File: src/rtl/pipeline_hazard_ctrl.sv
// Pipeline hazard controller: jump redirect/squash, load-use stall, HALT drain and
// retire/stall performance counters for a short in-order pipeline.
module pipeline_hazard_ctrl #(
    parameter int DataWidth   = 16,
    parameter int RegAddrBits = 3,
    parameter int DrainCycles = 3
) (
    input  logic                   CLK,
    input  logic                   RST,
    input  logic [RegAddrBits-1:0] id_rs,
    input  logic [RegAddrBits-1:0] id_rt,
    input  logic                   id_uses_rs,
    input  logic                   id_uses_rt,
    input  logic                   id_halt,
    input  logic                   ex_mem_read,
    input  logic [RegAddrBits-1:0] ex_rd,
    input  logic                   ex_jump,
    input  logic [DataWidth-1:0]   ex_target,
    input  logic                   wb_valid,
    output logic                   pc_we,
    output logic                   pc_sel,
    output logic [DataWidth-1:0]   pc_target,
    output logic                   ifid_we,
    output logic                   ifid_flush,
    output logic                   idex_flush,
    output logic                   halted,
    output logic [DataWidth-1:0]   retired_count,
    output logic [DataWidth-1:0]   stall_count
);

    // state  | meaning
    // RUN    | normal issue; jump squash and load-use stall decoded here
    // DRAIN  | HALT has left ID; bubbles issued while older work retires
    // HALTED | pipeline frozen until reset

    localparam int CntBits = (DrainCycles > 1) ? $clog2(DrainCycles) : 1;
    localparam logic [CntBits-1:0]   DrainLoad = CntBits'(DrainCycles - 1);
    localparam logic [CntBits-1:0]   CntOne    = {{(CntBits-1){1'b0}}, 1'b1};
    localparam logic [DataWidth-1:0] CountOne  = {{(DataWidth-1){1'b0}}, 1'b1};

    typedef enum logic [1:0] {
        RUN    = 2'd0,
        DRAIN  = 2'd1,
        HALTED = 2'd2
    } state_t;

    state_t             state, state_nxt;
    logic [CntBits-1:0] drain_cnt, drain_cnt_nxt;
    logic               rs_hit, rt_hit, load_use, stall_inc;

    // Register 0 is hard-wired, so a load targeting it never blocks a reader.
    assign rs_hit   = id_uses_rs && (id_rs == ex_rd);
    assign rt_hit   = id_uses_rt && (id_rt == ex_rd);
    assign load_use = ex_mem_read && (ex_rd != '0) && (rs_hit || rt_hit);

    assign pc_target = ex_target;

    always_ff @(posedge CLK or negedge RST) begin
        if (!RST) begin
            state     <= RUN;
            drain_cnt <= '0;
        end else begin
            state     <= state_nxt;
            drain_cnt <= drain_cnt_nxt;
        end
    end

    always_comb begin
        state_nxt     = state;
        drain_cnt_nxt = drain_cnt;
        pc_we         = 1'b1;
        pc_sel        = 1'b0;
        ifid_we       = 1'b1;
        ifid_flush    = 1'b0;
        idex_flush    = 1'b0;
        halted        = 1'b0;
        stall_inc     = 1'b0;
        case (state)
            RUN: begin
                if (ex_jump) begin
                    pc_sel     = 1'b1;
                    ifid_flush = 1'b1;
                    idex_flush = 1'b1;
                end else if (load_use) begin
                    pc_we      = 1'b0;
                    ifid_we    = 1'b0;
                    idex_flush = 1'b1;
                    stall_inc  = 1'b1;
                end else if (id_halt) begin
                    state_nxt     = DRAIN;
                    drain_cnt_nxt = DrainLoad;
                end
            end
            DRAIN: begin
                pc_we      = 1'b0;
                ifid_we    = 1'b0;
                ifid_flush = 1'b1;
                idex_flush = 1'b1;
                if (drain_cnt == '0) begin
                    state_nxt = HALTED;
                end else begin
                    drain_cnt_nxt = drain_cnt - CntOne;
                end
            end
            HALTED: begin
                pc_we      = 1'b0;
                ifid_we    = 1'b0;
                ifid_flush = 1'b1;
                idex_flush = 1'b1;
                halted     = 1'b1;
            end
            default: begin
                state_nxt = RUN;
            end
        endcase
        // Reset holds the front end frozen and squashed without waiting for a clock.
        if (!RST) begin
            pc_we      = 1'b0;
            pc_sel     = 1'b0;
            ifid_we    = 1'b0;
            ifid_flush = 1'b1;
            idex_flush = 1'b1;
            halted     = 1'b0;
            stall_inc  = 1'b0;
        end
    end

    always_ff @(posedge CLK or negedge RST) begin
        if (!RST) begin
            retired_count <= '0;
            stall_count   <= '0;
        end else begin
            if (wb_valid && (retired_count != '1)) begin
                retired_count <= retired_count + CountOne;
            end
            if (stall_inc && (stall_count != '1)) begin
                stall_count <= stall_count + CountOne;
            end
        end
    end

endmodule

File: config.mk
export PLATFORM = ihp-sg13g2
export DESIGN_NAME = pipeline_hazard_ctrl
export DESIGN_NICKNAME = d
export VERILOG_FILES = /design/src/rtl/pipeline_hazard_ctrl.sv
export SDC_FILE = /design/constraint.sdc
export NUM_CORES = 1
export LEC_CHECK = 0
export ABC_AREA = 1
export BUFFER_PORTS_ARGS = -buffer_cell sg13g2_buf_1
export CAP_MARGIN = 20
export CORE_MARGIN = 18
export CORE_UTILIZATION = 30
export DETAILED_ROUTE_END_ITERATION = 8
export GPL_TIMING_DRIVEN = 0
export PLACE_DENSITY = 0.59
export SLEW_MARGIN = 10
export SYNTH_ARGS = -nofsm -noshare
export SYNTH_HDL_FRONTEND = slang
export SYNTH_SLANG_ARGS = --single-unit
File: constraint.sdc
create_clock -name CLK -period 3.75 [get_ports CLK]
set_input_delay 0.75 -clock CLK [delete_from_list [all_inputs] [get_ports CLK]]
set_output_delay 0.75 -clock CLK [all_outputs]
set_load 0.05 [all_outputs]
# Word-level counts from Yosys, hierarchy flattened
# Index checks and enable logic that the tools add are counted.
[classes] n_mux=28 addsub=3 eq_ne=11 n_reduce_logical=14 bitwise_logic=1
[ops] cell="16-bit by 1-bit adder with 16-bit output, second input constant" n=2
[ops] cell="16-bit inequality test, second input constant" n=2
[ops] cell="2-bit two-way mux" n=8
[ops] cell="1-bit two-way mux" n=15
[ops] cell="2-bit inequality test, second input constant" n=5
[ops] cell="5-bit AND reduction" n=2
[ops] cell="3-bit equality test" n=2
[ops] cell="1-bit logical AND" n=6
[ops] cell="1-bit case mux with 2 select lines" n=3
[ops] cell="2-bit case mux with 3 select lines" n=1
[ops] cell="2-bit zero test" n=2
[ops] cell="2-bit case mux with 2 select lines" n=1
[ops] cell="3-bit nonzero test" n=1
[ops] cell="2-bit by 1-bit equality test with 1-bit output, second input constant" n=1
[ops] cell="2-bit equality test, second input constant" n=1
[ops] cell="2-bit nonzero test" n=1
[ops] cell="2-bit OR reduction" n=1
[ops] cell="2-bit by 1-bit subtractor with 2-bit output, second input constant" n=1
[ops] cell="1-bit logical OR" n=1
[ops] cell="1-bit inverter" n=1
[totals] input_bits=33 register_bits=36 wordCells=61

# Longest topological paths before layout
# Gate-level depths: netlist (run 1).
[logic_depth] word_depth=9 ltp_mapped=11 mapped_depth_nobuf=11

# Least setup slack after synthesis (run 1)
# Ideal clock, no wire load.
[synth_timing] path_kind="input to output" from="input port id_rt[1]" to="output port pc_we" path_stages=7 t_required_ns=3.000 arrival_time_ns=1.661 path_buffers=1 path_slack_ns=1.339 path_cell_list="xnor2_1 -> nand3_1 -> o21ai_1 -> nand4_1 -> nor2_1 -> nor2b_1 -> buf_1"
[synth_between] elab_chain_len=8
[synth_lines] element="from (decl)" line="11" rtl="input logic [RegAddrBits-1:0] id_rt,"
[synth_lines] element="3-bit equality test" line="53" rtl="assign rt_hit = id_uses_rt && (id_rt == ex_rd);"
[synth_lines] element="1-bit logical AND" line="53"
[synth_lines] element="1-bit logical OR" line="54" rtl="assign load_use = ex_mem_read && (ex_rd != '0) && (rs_hit || rt_hit);"
[synth_lines] element="1-bit logical AND" line="54"
[synth_lines] element="1-bit two-way mux (2 in series)"
[synth_lines] element="1-bit case mux with 2 select lines"
[synth_lines] element="1-bit two-way mux"
[synth_lines] element="to (decl)" line="20" rtl="output logic pc_we,"
# No other way between the ends.

# Worst setup path after layout (run 1)
[layout_timing] from="input port RST" to="output port pc_we"
[layout_between] elab_chain_len=1
[layout_lines] element="from (decl)" line="9" rtl="input logic RST,"
[layout_lines] element="1-bit two-way mux" line="117" rtl="if (!RST) begin"
# No other way between the ends.

==> impl_results.md, run 1 <==
* Num CTS Buffers at 9
* DR iter-0 viols at 95
* Ratio of cells with drive above 1 in the final layout at 8.47%
* TNS Setup at 0 ns
* Number of global-route vias before repair at 2012
* Largest net degree at the start of global routing at 9
* CP Class: input port to output pin
* Seq/Total Area, Yosys at 45.7%
* Ys Warns at 1
* Fmax achieved at 0.358 GHz
* Starting density of the core at 31.2%
* Final antenna-violating net count at 0
* Routed vias at 1920
* Pleak at 493 nW
* Antenna cells at 0
* RSZ-0062 raised after global routing: no
* Post-DR wirelength/cell at 21.5 µm
* Worst hold slack at 0.299 ns
* Final wirelength at 7.88 mm
* Placement Cell Area at 4450 µm²
* Row Count at 29
* Most frequent cells in the layout: 101 x buf_1, 59 x nand2_1, 36 x dfrbpq_1, 35 x nand3_1, 28 x inv_1
* Synth cell types at 21
* CTS Sinks at 36
* DRC Markers at 0
* First-pass GRT wire length at 12.4 mm
* Syn_area_per_cell at 14.2 µm²
* Total grt overflow at 0
* Clock skew at 0.00429 ns
* Die area at 22300 µm²
* Die width at 149 µm
* Initial antenna violation count at 0
* Top FF cell, synth: dfrbpq_1
* Vias per cell at 5.25
* Final hold vios at 0
* CP Launch Type: input port
* Post-Synthesis Cells at 272
* GP Congestion at 0.611
* Max-fanout violation count at 0
* Pre-Repair DR Iteration Count at 4
* Die Ht at 149 µm
* Hold_buf cts at 0
* Seq cells post-synth at 36
* Number of nets in the layout at 397
* Flop2flop setup slack at 1.44 ns
* Top sig layer: Metal4
* Hold Path Class: flop to flop
* Num ports at 87
* WP data arrival at 2.04 ns
* Critical path launch point: RST
* CTS HTree Levels at 3
* Status: finished clean
* Crit Reg-Reg Startpoint: retired_count[0]$_DFFE_PN0P_
* Post-CTS Repair Setup Buffers at 0
* Metal2 wire length at 4.15 mm
* CP Max Fanout at 8
* Worst IR Drop VDD at 1250 µV
* Slew Limit Fails at 0
* Fin crit share at 74.5%
* Worst-Skew Late Latency at 0.23 ns
* Area Growth Syn to Fin at 19.2%
* GRT Overall Usage at 5.01%
* Metal4 WL at 67 µm
* Clock Pin Slew Worst Setup and Hold Paths at 0.04 ns
* DP Wirelength at 6.40 mm
* Hold Crit Start: stall_count[8]$_DFFE_PN0P_
* CTS Buffer Depth at 2
* Maxcap violations at 0
* Crit end category: output pin
* Req. time, crit path at 3.00 ns
* WL Metal3 at 3.66 mm
* Tap Count at 0
* Max_slew headroom at 89.1%
* CTS tree: built
* Post-route cell area at 4600 µm²
* Most common cell after layout, fill and taps aside: buf_1
* Post_cts resized at 0
* Multi-input gate area at 1780 µm²
* FF/Latch Area at 1760 µm²
* Min cycle time layout at 2.79 ns
* Post-Syn Area at 3860 µm²
* Setup violations, final at 0
* Filler cells at 841
* Power per cell area at 189 nW/µm²
* Tightest Pin Transition at 0.274 ns
* Buffers on Ports at 70
* Syn_nets at 305
* Root Buffer: buf_4
* Core Footprint at 12400 µm²
[power by group]
| group | internal [W] | total (W) | switching [W] |
|---|---|---|---|
| combinational | 0.0000385 | 0.000129 | 0.0000908 |
| clock | 0.0000910 | 0.000184 | 0.0000924 |
| sequential | 0.000541 | 0.000557 | 0.0000162 |
[logic make-up (layout without fill, tap and decap cells)]
logic type	Yosys count	count (layout)	synth area share [%]
AND/OR/NAND/NOR	150	150	33.9
buffers and inverters	47	141	8.23
flip-flops	36	36	45.7
XOR/XNOR	21	21	7.90
AO/OA/AOI/OAI	18	18	4.23
[stage by stage]
| step | util (%) | power (W) | cells | setup WS [ns] |
|---|---|---|---|---|
| 6_report | 37.2 | 0.000870 | 366 | 0.956 |
| 3_3_place_gp | 35.3 | 0.000691 | 342 | 0.599 |
| 5_1_grt | 37.2 | 0.000905 | 366 | 0.750 |
| 4_1_cts | 37.2 | 0.000881 | 366 | 0.913 |
| 2_1_floorplan | - | 0.000656 | 272 | 1.34 |
| 3_5_place_dp | 36.0 | 0.000694 | 353 | 0.920 |
[synth_stat cells, types with 4 or more instances]
| cell | n | area, µm² |
|---|---|---|
| nand2_1 | 59 | 428 |
| dfrbpq_1 | 36 | 1760 |
| nand3_1 | 35 | 318 |
| inv_1 | 24 | 131 |
| buf_1 | 20 | 145 |
| nand2_2 | 13 | 142 |
| nor2_1 | 13 | 94.3 |
| xnor2_1 | 13 | 189 |
| nor2b_1 | 10 | 90.7 |
| o21ai_1 | 10 | 90.7 |
| a21oi_1 | 8 | 72.6 |
| xor2_1 | 8 | 116 |
| nand4_1 | 5 | 54.4 |
| nor3_2 | 5 | 81.6 |
| nor3_1 | 4 | 36.3 |
[registers in the layout (all words and copies together), names as in the netlist]
signal and flops:
retired_count 16, stall_count 16, drain_cnt 2, state 2
[worst paths after layout]
kind	endpoint	depth (start not counted)
min in group asynchronous	retired_count[3]$_DFFE_PN0P_	2
hold / removal	stall_count[8]$_DFFE_PN0P_	2
hold reg to reg	stall_count[8]$_DFFE_PN0P_	2
max in group asynchronous	stall_count[2]$_DFFE_PN0P_	3
setup reg to reg	retired_count[10]$_DFFE_PN0P_	12
setup / recovery	pc_we	8
[worst max-delay path, stage by stage]
cell and delay, ns:
buf_1 0.09, buf_1 0.24, buf_1 0.26, inv_1 0.11, nor3_1 0.16, nor2b_1 0.15, buf_1 0.08, buf_1 0.20
[layer usage]
| layer | global-route usage, % | vias to the layer above |
|---|---|---|
| Metal4 | 0.0207 | 0 |
| Metal1 | - | 1072 |
| Metal3 | 8.04 | 13 |
| Metal5 | 0 | - |
| Metal2 | 12.5 | 835 |
[layout make-up]
cell class              instances  area share [%]
multi-input cells             189            38.7
flip-flops and latches         36            38.3
repair buffers                 81            12.8
plain buffers                  23            4.06
clock buffers                   9            2.84
inverters                      24            2.84
clock inverters                 4           0.473
(Power assumes the default switching activity.)
==> run 2: changes to the inputs <==
--- a/config.mk
+++ b/config.mk
@@ -5,14 +5,14 @@
 export SDC_FILE = /design/constraint.sdc
 export NUM_CORES = 1
 export LEC_CHECK = 0
-export ABC_AREA = 1
+export ABC_AREA = 0
 export BUFFER_PORTS_ARGS = -buffer_cell sg13g2_buf_1
 export CAP_MARGIN = 20
 export CORE_MARGIN = 18
 export CORE_UTILIZATION = 30
 export DETAILED_ROUTE_END_ITERATION = 8
 export GPL_TIMING_DRIVEN = 0
-export PLACE_DENSITY = 0.59
+export PLACE_DENSITY = 0.6
 export SLEW_MARGIN = 10
 export SYNTH_ARGS = -nofsm -noshare
 export SYNTH_HDL_FRONTEND = slang
==> constraint.sdc (replaced) <==
create_clock -name CLK -period 2.7 [get_ports CLK]
set_input_delay 0.54 -clock CLK [delete_from_list [all_inputs] [get_ports CLK]]
set_output_delay 0.54 -clock CLK [all_outputs]
set_load 0.05 [all_outputs]
==> run 2 against run 1 <==
  * Synthesized cell count is 26% lower
  * Wire length shrank 7.9%
  * Clock-buffer cell count did not move
  * Design area down 8.8%
  * Hold slack lost 0.0091 ns
  * Non-clock buffer count down 1
  * Critical path depth shrank 1
  * Sequential share of layout area is 3.7 points higher
  * Utilization is essentially flat
  * Cell count shrank 19%
  * Clock power rose by 34%
  * Critical path type unchanged
==> impl_results.md, run 2 <==
* Status: finished clean
* Tightest Pin Transition at 0.301 ns (+0.0265 ns)
* Sw frac at 28.9% (+5.9 points)
* Buffers on Ports at 70 (unchanged)
* Num CTS Buffers at 9 (unchanged)
* Core Footprint at 11300 µm² (-8.8%)
* WP data arrival at 1.64 ns (-0.40 ns)
* Pre-Repair DR Iteration Count at 4 (unchanged)
* TNS Setup at 0 ns (unchanged)
* Post-Syn Area at 3450 µm² (-11%)
* Power per cell area at 353 nW/µm² (+86%)
* Sw Pwr at 0.000427 W (+110%)
* Slew Limit Fails at 0 (unchanged)
* Clock Power Share at 16.7% (-4.4 points)
* Filler cells at 755 (-10%)
* DR iter-0 viols at 81 (-15%)
* Number of global-route vias before repair at 1788 (-11%)
* Row Count at 28 (-3.4%)
* Worst-Skew Late Latency at 0.22 ns (about the same)
* Starting density of the core at 30.6% (-0.66 points)
* Crit path max-delay cell type: buf_1
* Final wirelength at 7.26 mm (-7.9%)
* Antenna cells at 0 (unchanged)
* Metal4 WL at 62 µm (-7.5%)
* XOR/XNOR Fraction of Synth Area at 11.0% (+3.1 points)
* GP Congestion at 0.600 (-1.8%)
* CTS HTree Levels at 3 (unchanged)
* CP max stage delay at 0.25 ns (about the same)
* Post-synthesis simple-gate area fraction at 25.3% (-8.7 points)
* WL Metal3 at 3.70 mm (+1.1%)
* Final antenna-violating net count at 0 (unchanged)
* Die width at 143 µm (-4.2%)
* Count leader, synth: dfrbpq_1
* Syn_nets at 233 (-24%)
* DP Wirelength at 6.01 mm (-6.2%)
* Fmax achieved at 0.459 GHz
* Crit end category: output pin
* Area Growth Syn to Fin at 21.7%
* Hold_buf cts at 0 (unchanged)
* RSZ-0062 raised after global routing: no
* Worst IR Drop VDD at 2750 µV (+120%)
* Most frequent cells after synthesis: 36 x dfrbpq_1, 25 x xnor2_1, 19 x nand4_1
* Max-fanout violation count at 0 (unchanged)
* Cell Chain, Critical Path: buf_1, buf_1, buf_1, buf_1, inv_1, nor4_1, buf_1
* CTS Sinks at 36 (unchanged)
* Placement Cell Area at 4040 µm² (-9.1%)
* Largest family of logic cells by synthesized area: simple AND/OR/NAND/NOR gates
* Seq/Total Area, Yosys at 51.2% (+5.5 points)
* Fin crit share at 80.7%
* Multi-input gate area at 1470 µm² (-17%)
* Vias per cell at 5.41 (+3.1%)
* Top FF cell, synth: dfrbpq_1
* Number of nets in the layout at 326 (-18%)
* Maxcap violations at 0 (unchanged)
* GRT Overall Usage at 5.10% (+0.084 points)
* Most common cell after layout, fill and taps aside: buf_1
* CP Class: input port to output pin
* Sequential share of power at 59.9% (-4.1 points)
* Largest registers: retired_count (16), stall_count (16)
* Die Ht at 143 µm (-4.2%)
* Top sig layer: Metal4
* Root Buffer: buf_4
* Final hold vios at 0 (unchanged)
* Min cycle time layout at 2.18 ns
* Most frequent cell on the critical path: buf_1
* Tap Count at 0 (unchanged)
* Setup violations, final at 0 (unchanged)
* Ratio of cells with drive above 1 in the final layout at 6.10% (-2.4 points)
* Post-route cell area at 4190 µm² (-8.8%)
* Ys Warns at 1 (unchanged)
* CP Launch Type: input port
* Hold Path Class: flop to flop
* Critical path buffers and inverters at 6 (unchanged)
* Final Non-Filler Cells at 295 (-19%)
* Post-Synthesis Cells at 200 (-26%)
* DRC Markers at 0 (unchanged)
* Pleak at 452 nW (-8.3%)
* Post-synthesis mux area share at 2.63% (+2.6 points)
* FF/Latch Area at 1760 µm² (unchanged)
* Seq cells post-synth at 36 (unchanged)
* Routed vias at 1596 (-17%)
* CTS Buffer Depth at 2 (unchanged)
* Clock Pin Slew Worst Setup and Hold Paths at 0.04 ns (about the same)
* Synth area leader: dfrbpq_1
* Initial antenna violation count at 0 (unchanged)
* Cell Int Power at 0.00105 W (+57%)
* Comb pwr share at 23.4% (+8.5 points)
* Largest net degree at the start of global routing at 9 (unchanged)
* CP top delay family: buffers and inverters
* Post-synthesis compound-gate area fraction at 3.79% (-0.44 points)
* Total grt overflow at 0 (unchanged)
* Req. time, crit path at 2.16 ns (-0.84 ns)
* Max_slew headroom at 88.0% (-1.1 points)
* Post_cts resized at 0 (unchanged)
* Synth cell types at 30 (+43%)
* Syn_area_per_cell at 17.2 µm² (+21%)
* First-pass GRT wire length at 11.5 mm (-7.7%)
* Worst hold slack at 0.290 ns (-0.00912 ns)
* Clock skew at 0.00569 ns (+0.00140 ns)
* Top-area cell type share of the netlist area at 51.2% (+5.5 points)
* Die area at 20500 µm² (-8.2%)
* Post-CTS Repair Setup Buffers at 0 (unchanged)
* CTS tree: built
* Placed Cells at 282 (-20%)
* Most frequent cells in the layout: 100 x buf_1, 36 x dfrbpq_1, 25 x xnor2_1, 19 x nand4_1, 13 x inv_1
* Num ports at 87 (unchanged)
* Metal2 wire length at 3.50 mm (-16%)
* Top post-synthesis cells by area: dfrbpq_1 51%, xnor2_1 11%, nand4_1 6.0%
* Post-DR wirelength/cell at 24.6 µm (+14%)
* CP Max Fanout at 8 (unchanged)
==> run 2: cell count changes after synthesis, sizes merged, moves of 7 or more <==
cell and change:
xnor2 +12, and2 +8, nand4 +14, nor2b -9, xor2 -7, inv -15, nand3 -23, nand2 -60
==> run 2: layer usage <==
layer | vias up | GRT usage (%)
Metal1 | 894 | -
Metal2 | 692 | 11.5
Metal3 | 10 | 9.11
Metal4 | 0 | 0
Metal5 | - | 0
==> run 2: path summary, 6_finish.rpt <==
check                                             from  slack, ns  depth (start not counted)                            to
setup reg to reg            stall_count[5]$_DFFE_PN0P_       1.26                          7    stall_count[8]$_DFFE_PN0P_
hold / removal             stall_count[10]$_DFFE_PN0P_       0.29                          1   stall_count[10]$_DFFE_PN0P_
max in group asynchronous                          RST       1.62                          4    stall_count[3]$_DFFE_PN0P_
setup / recovery                                   RST       0.52                          7                        pc_sel
hold reg to reg            stall_count[10]$_DFFE_PN0P_       0.29                          1   stall_count[10]$_DFFE_PN0P_
min in group asynchronous                          RST       0.64                          2  retired_count[4]$_DFFE_PN0P_
==> run 2: final cells by class <==
cell class	instances	share of cell area (%)
sequential	36	42.1
multi-input combinational	134	35.0
timing repair buffer	82	14.2
buffer	21	3.89
clock buffer	9	3.12
inverter	9	1.17
clock inverter	4	0.519
==> run 2: cells by family after synthesis <==
| kind of cell | Yosys count |
|---|---|
| xor gates and xnor gates | 26 |
| buffers and inverters | 30 |
| muxes | 5 |
| AOI/OAI and AO/OA | 14 |
| DFF | 36 |
| and+or+nand+nor | 89 |
==> run 2: stage by stage <==
step                      setup slack [ns]  util (%)  total power (W)
final                                0.520      37.2          0.00148
after floorplan                      0.629         -          0.00114
after global placement              0.0649      35.1          0.00123
after CTS                            0.471      37.2          0.00149
after detailed placement             0.476      35.8          0.00124
after global routing                 0.353      37.2          0.00155
==> run 2: power by group through the flow <==
stage               registers [W]  logic, W  clock network, W
floorplan                0.000970  0.000167                 0
global placement         0.000891  0.000337                 0
detailed placement       0.000893  0.000349                 0
CTS                      0.000886  0.000350          0.000257
global route             0.000894  0.000375          0.000281
finish                   0.000885  0.000346          0.000247
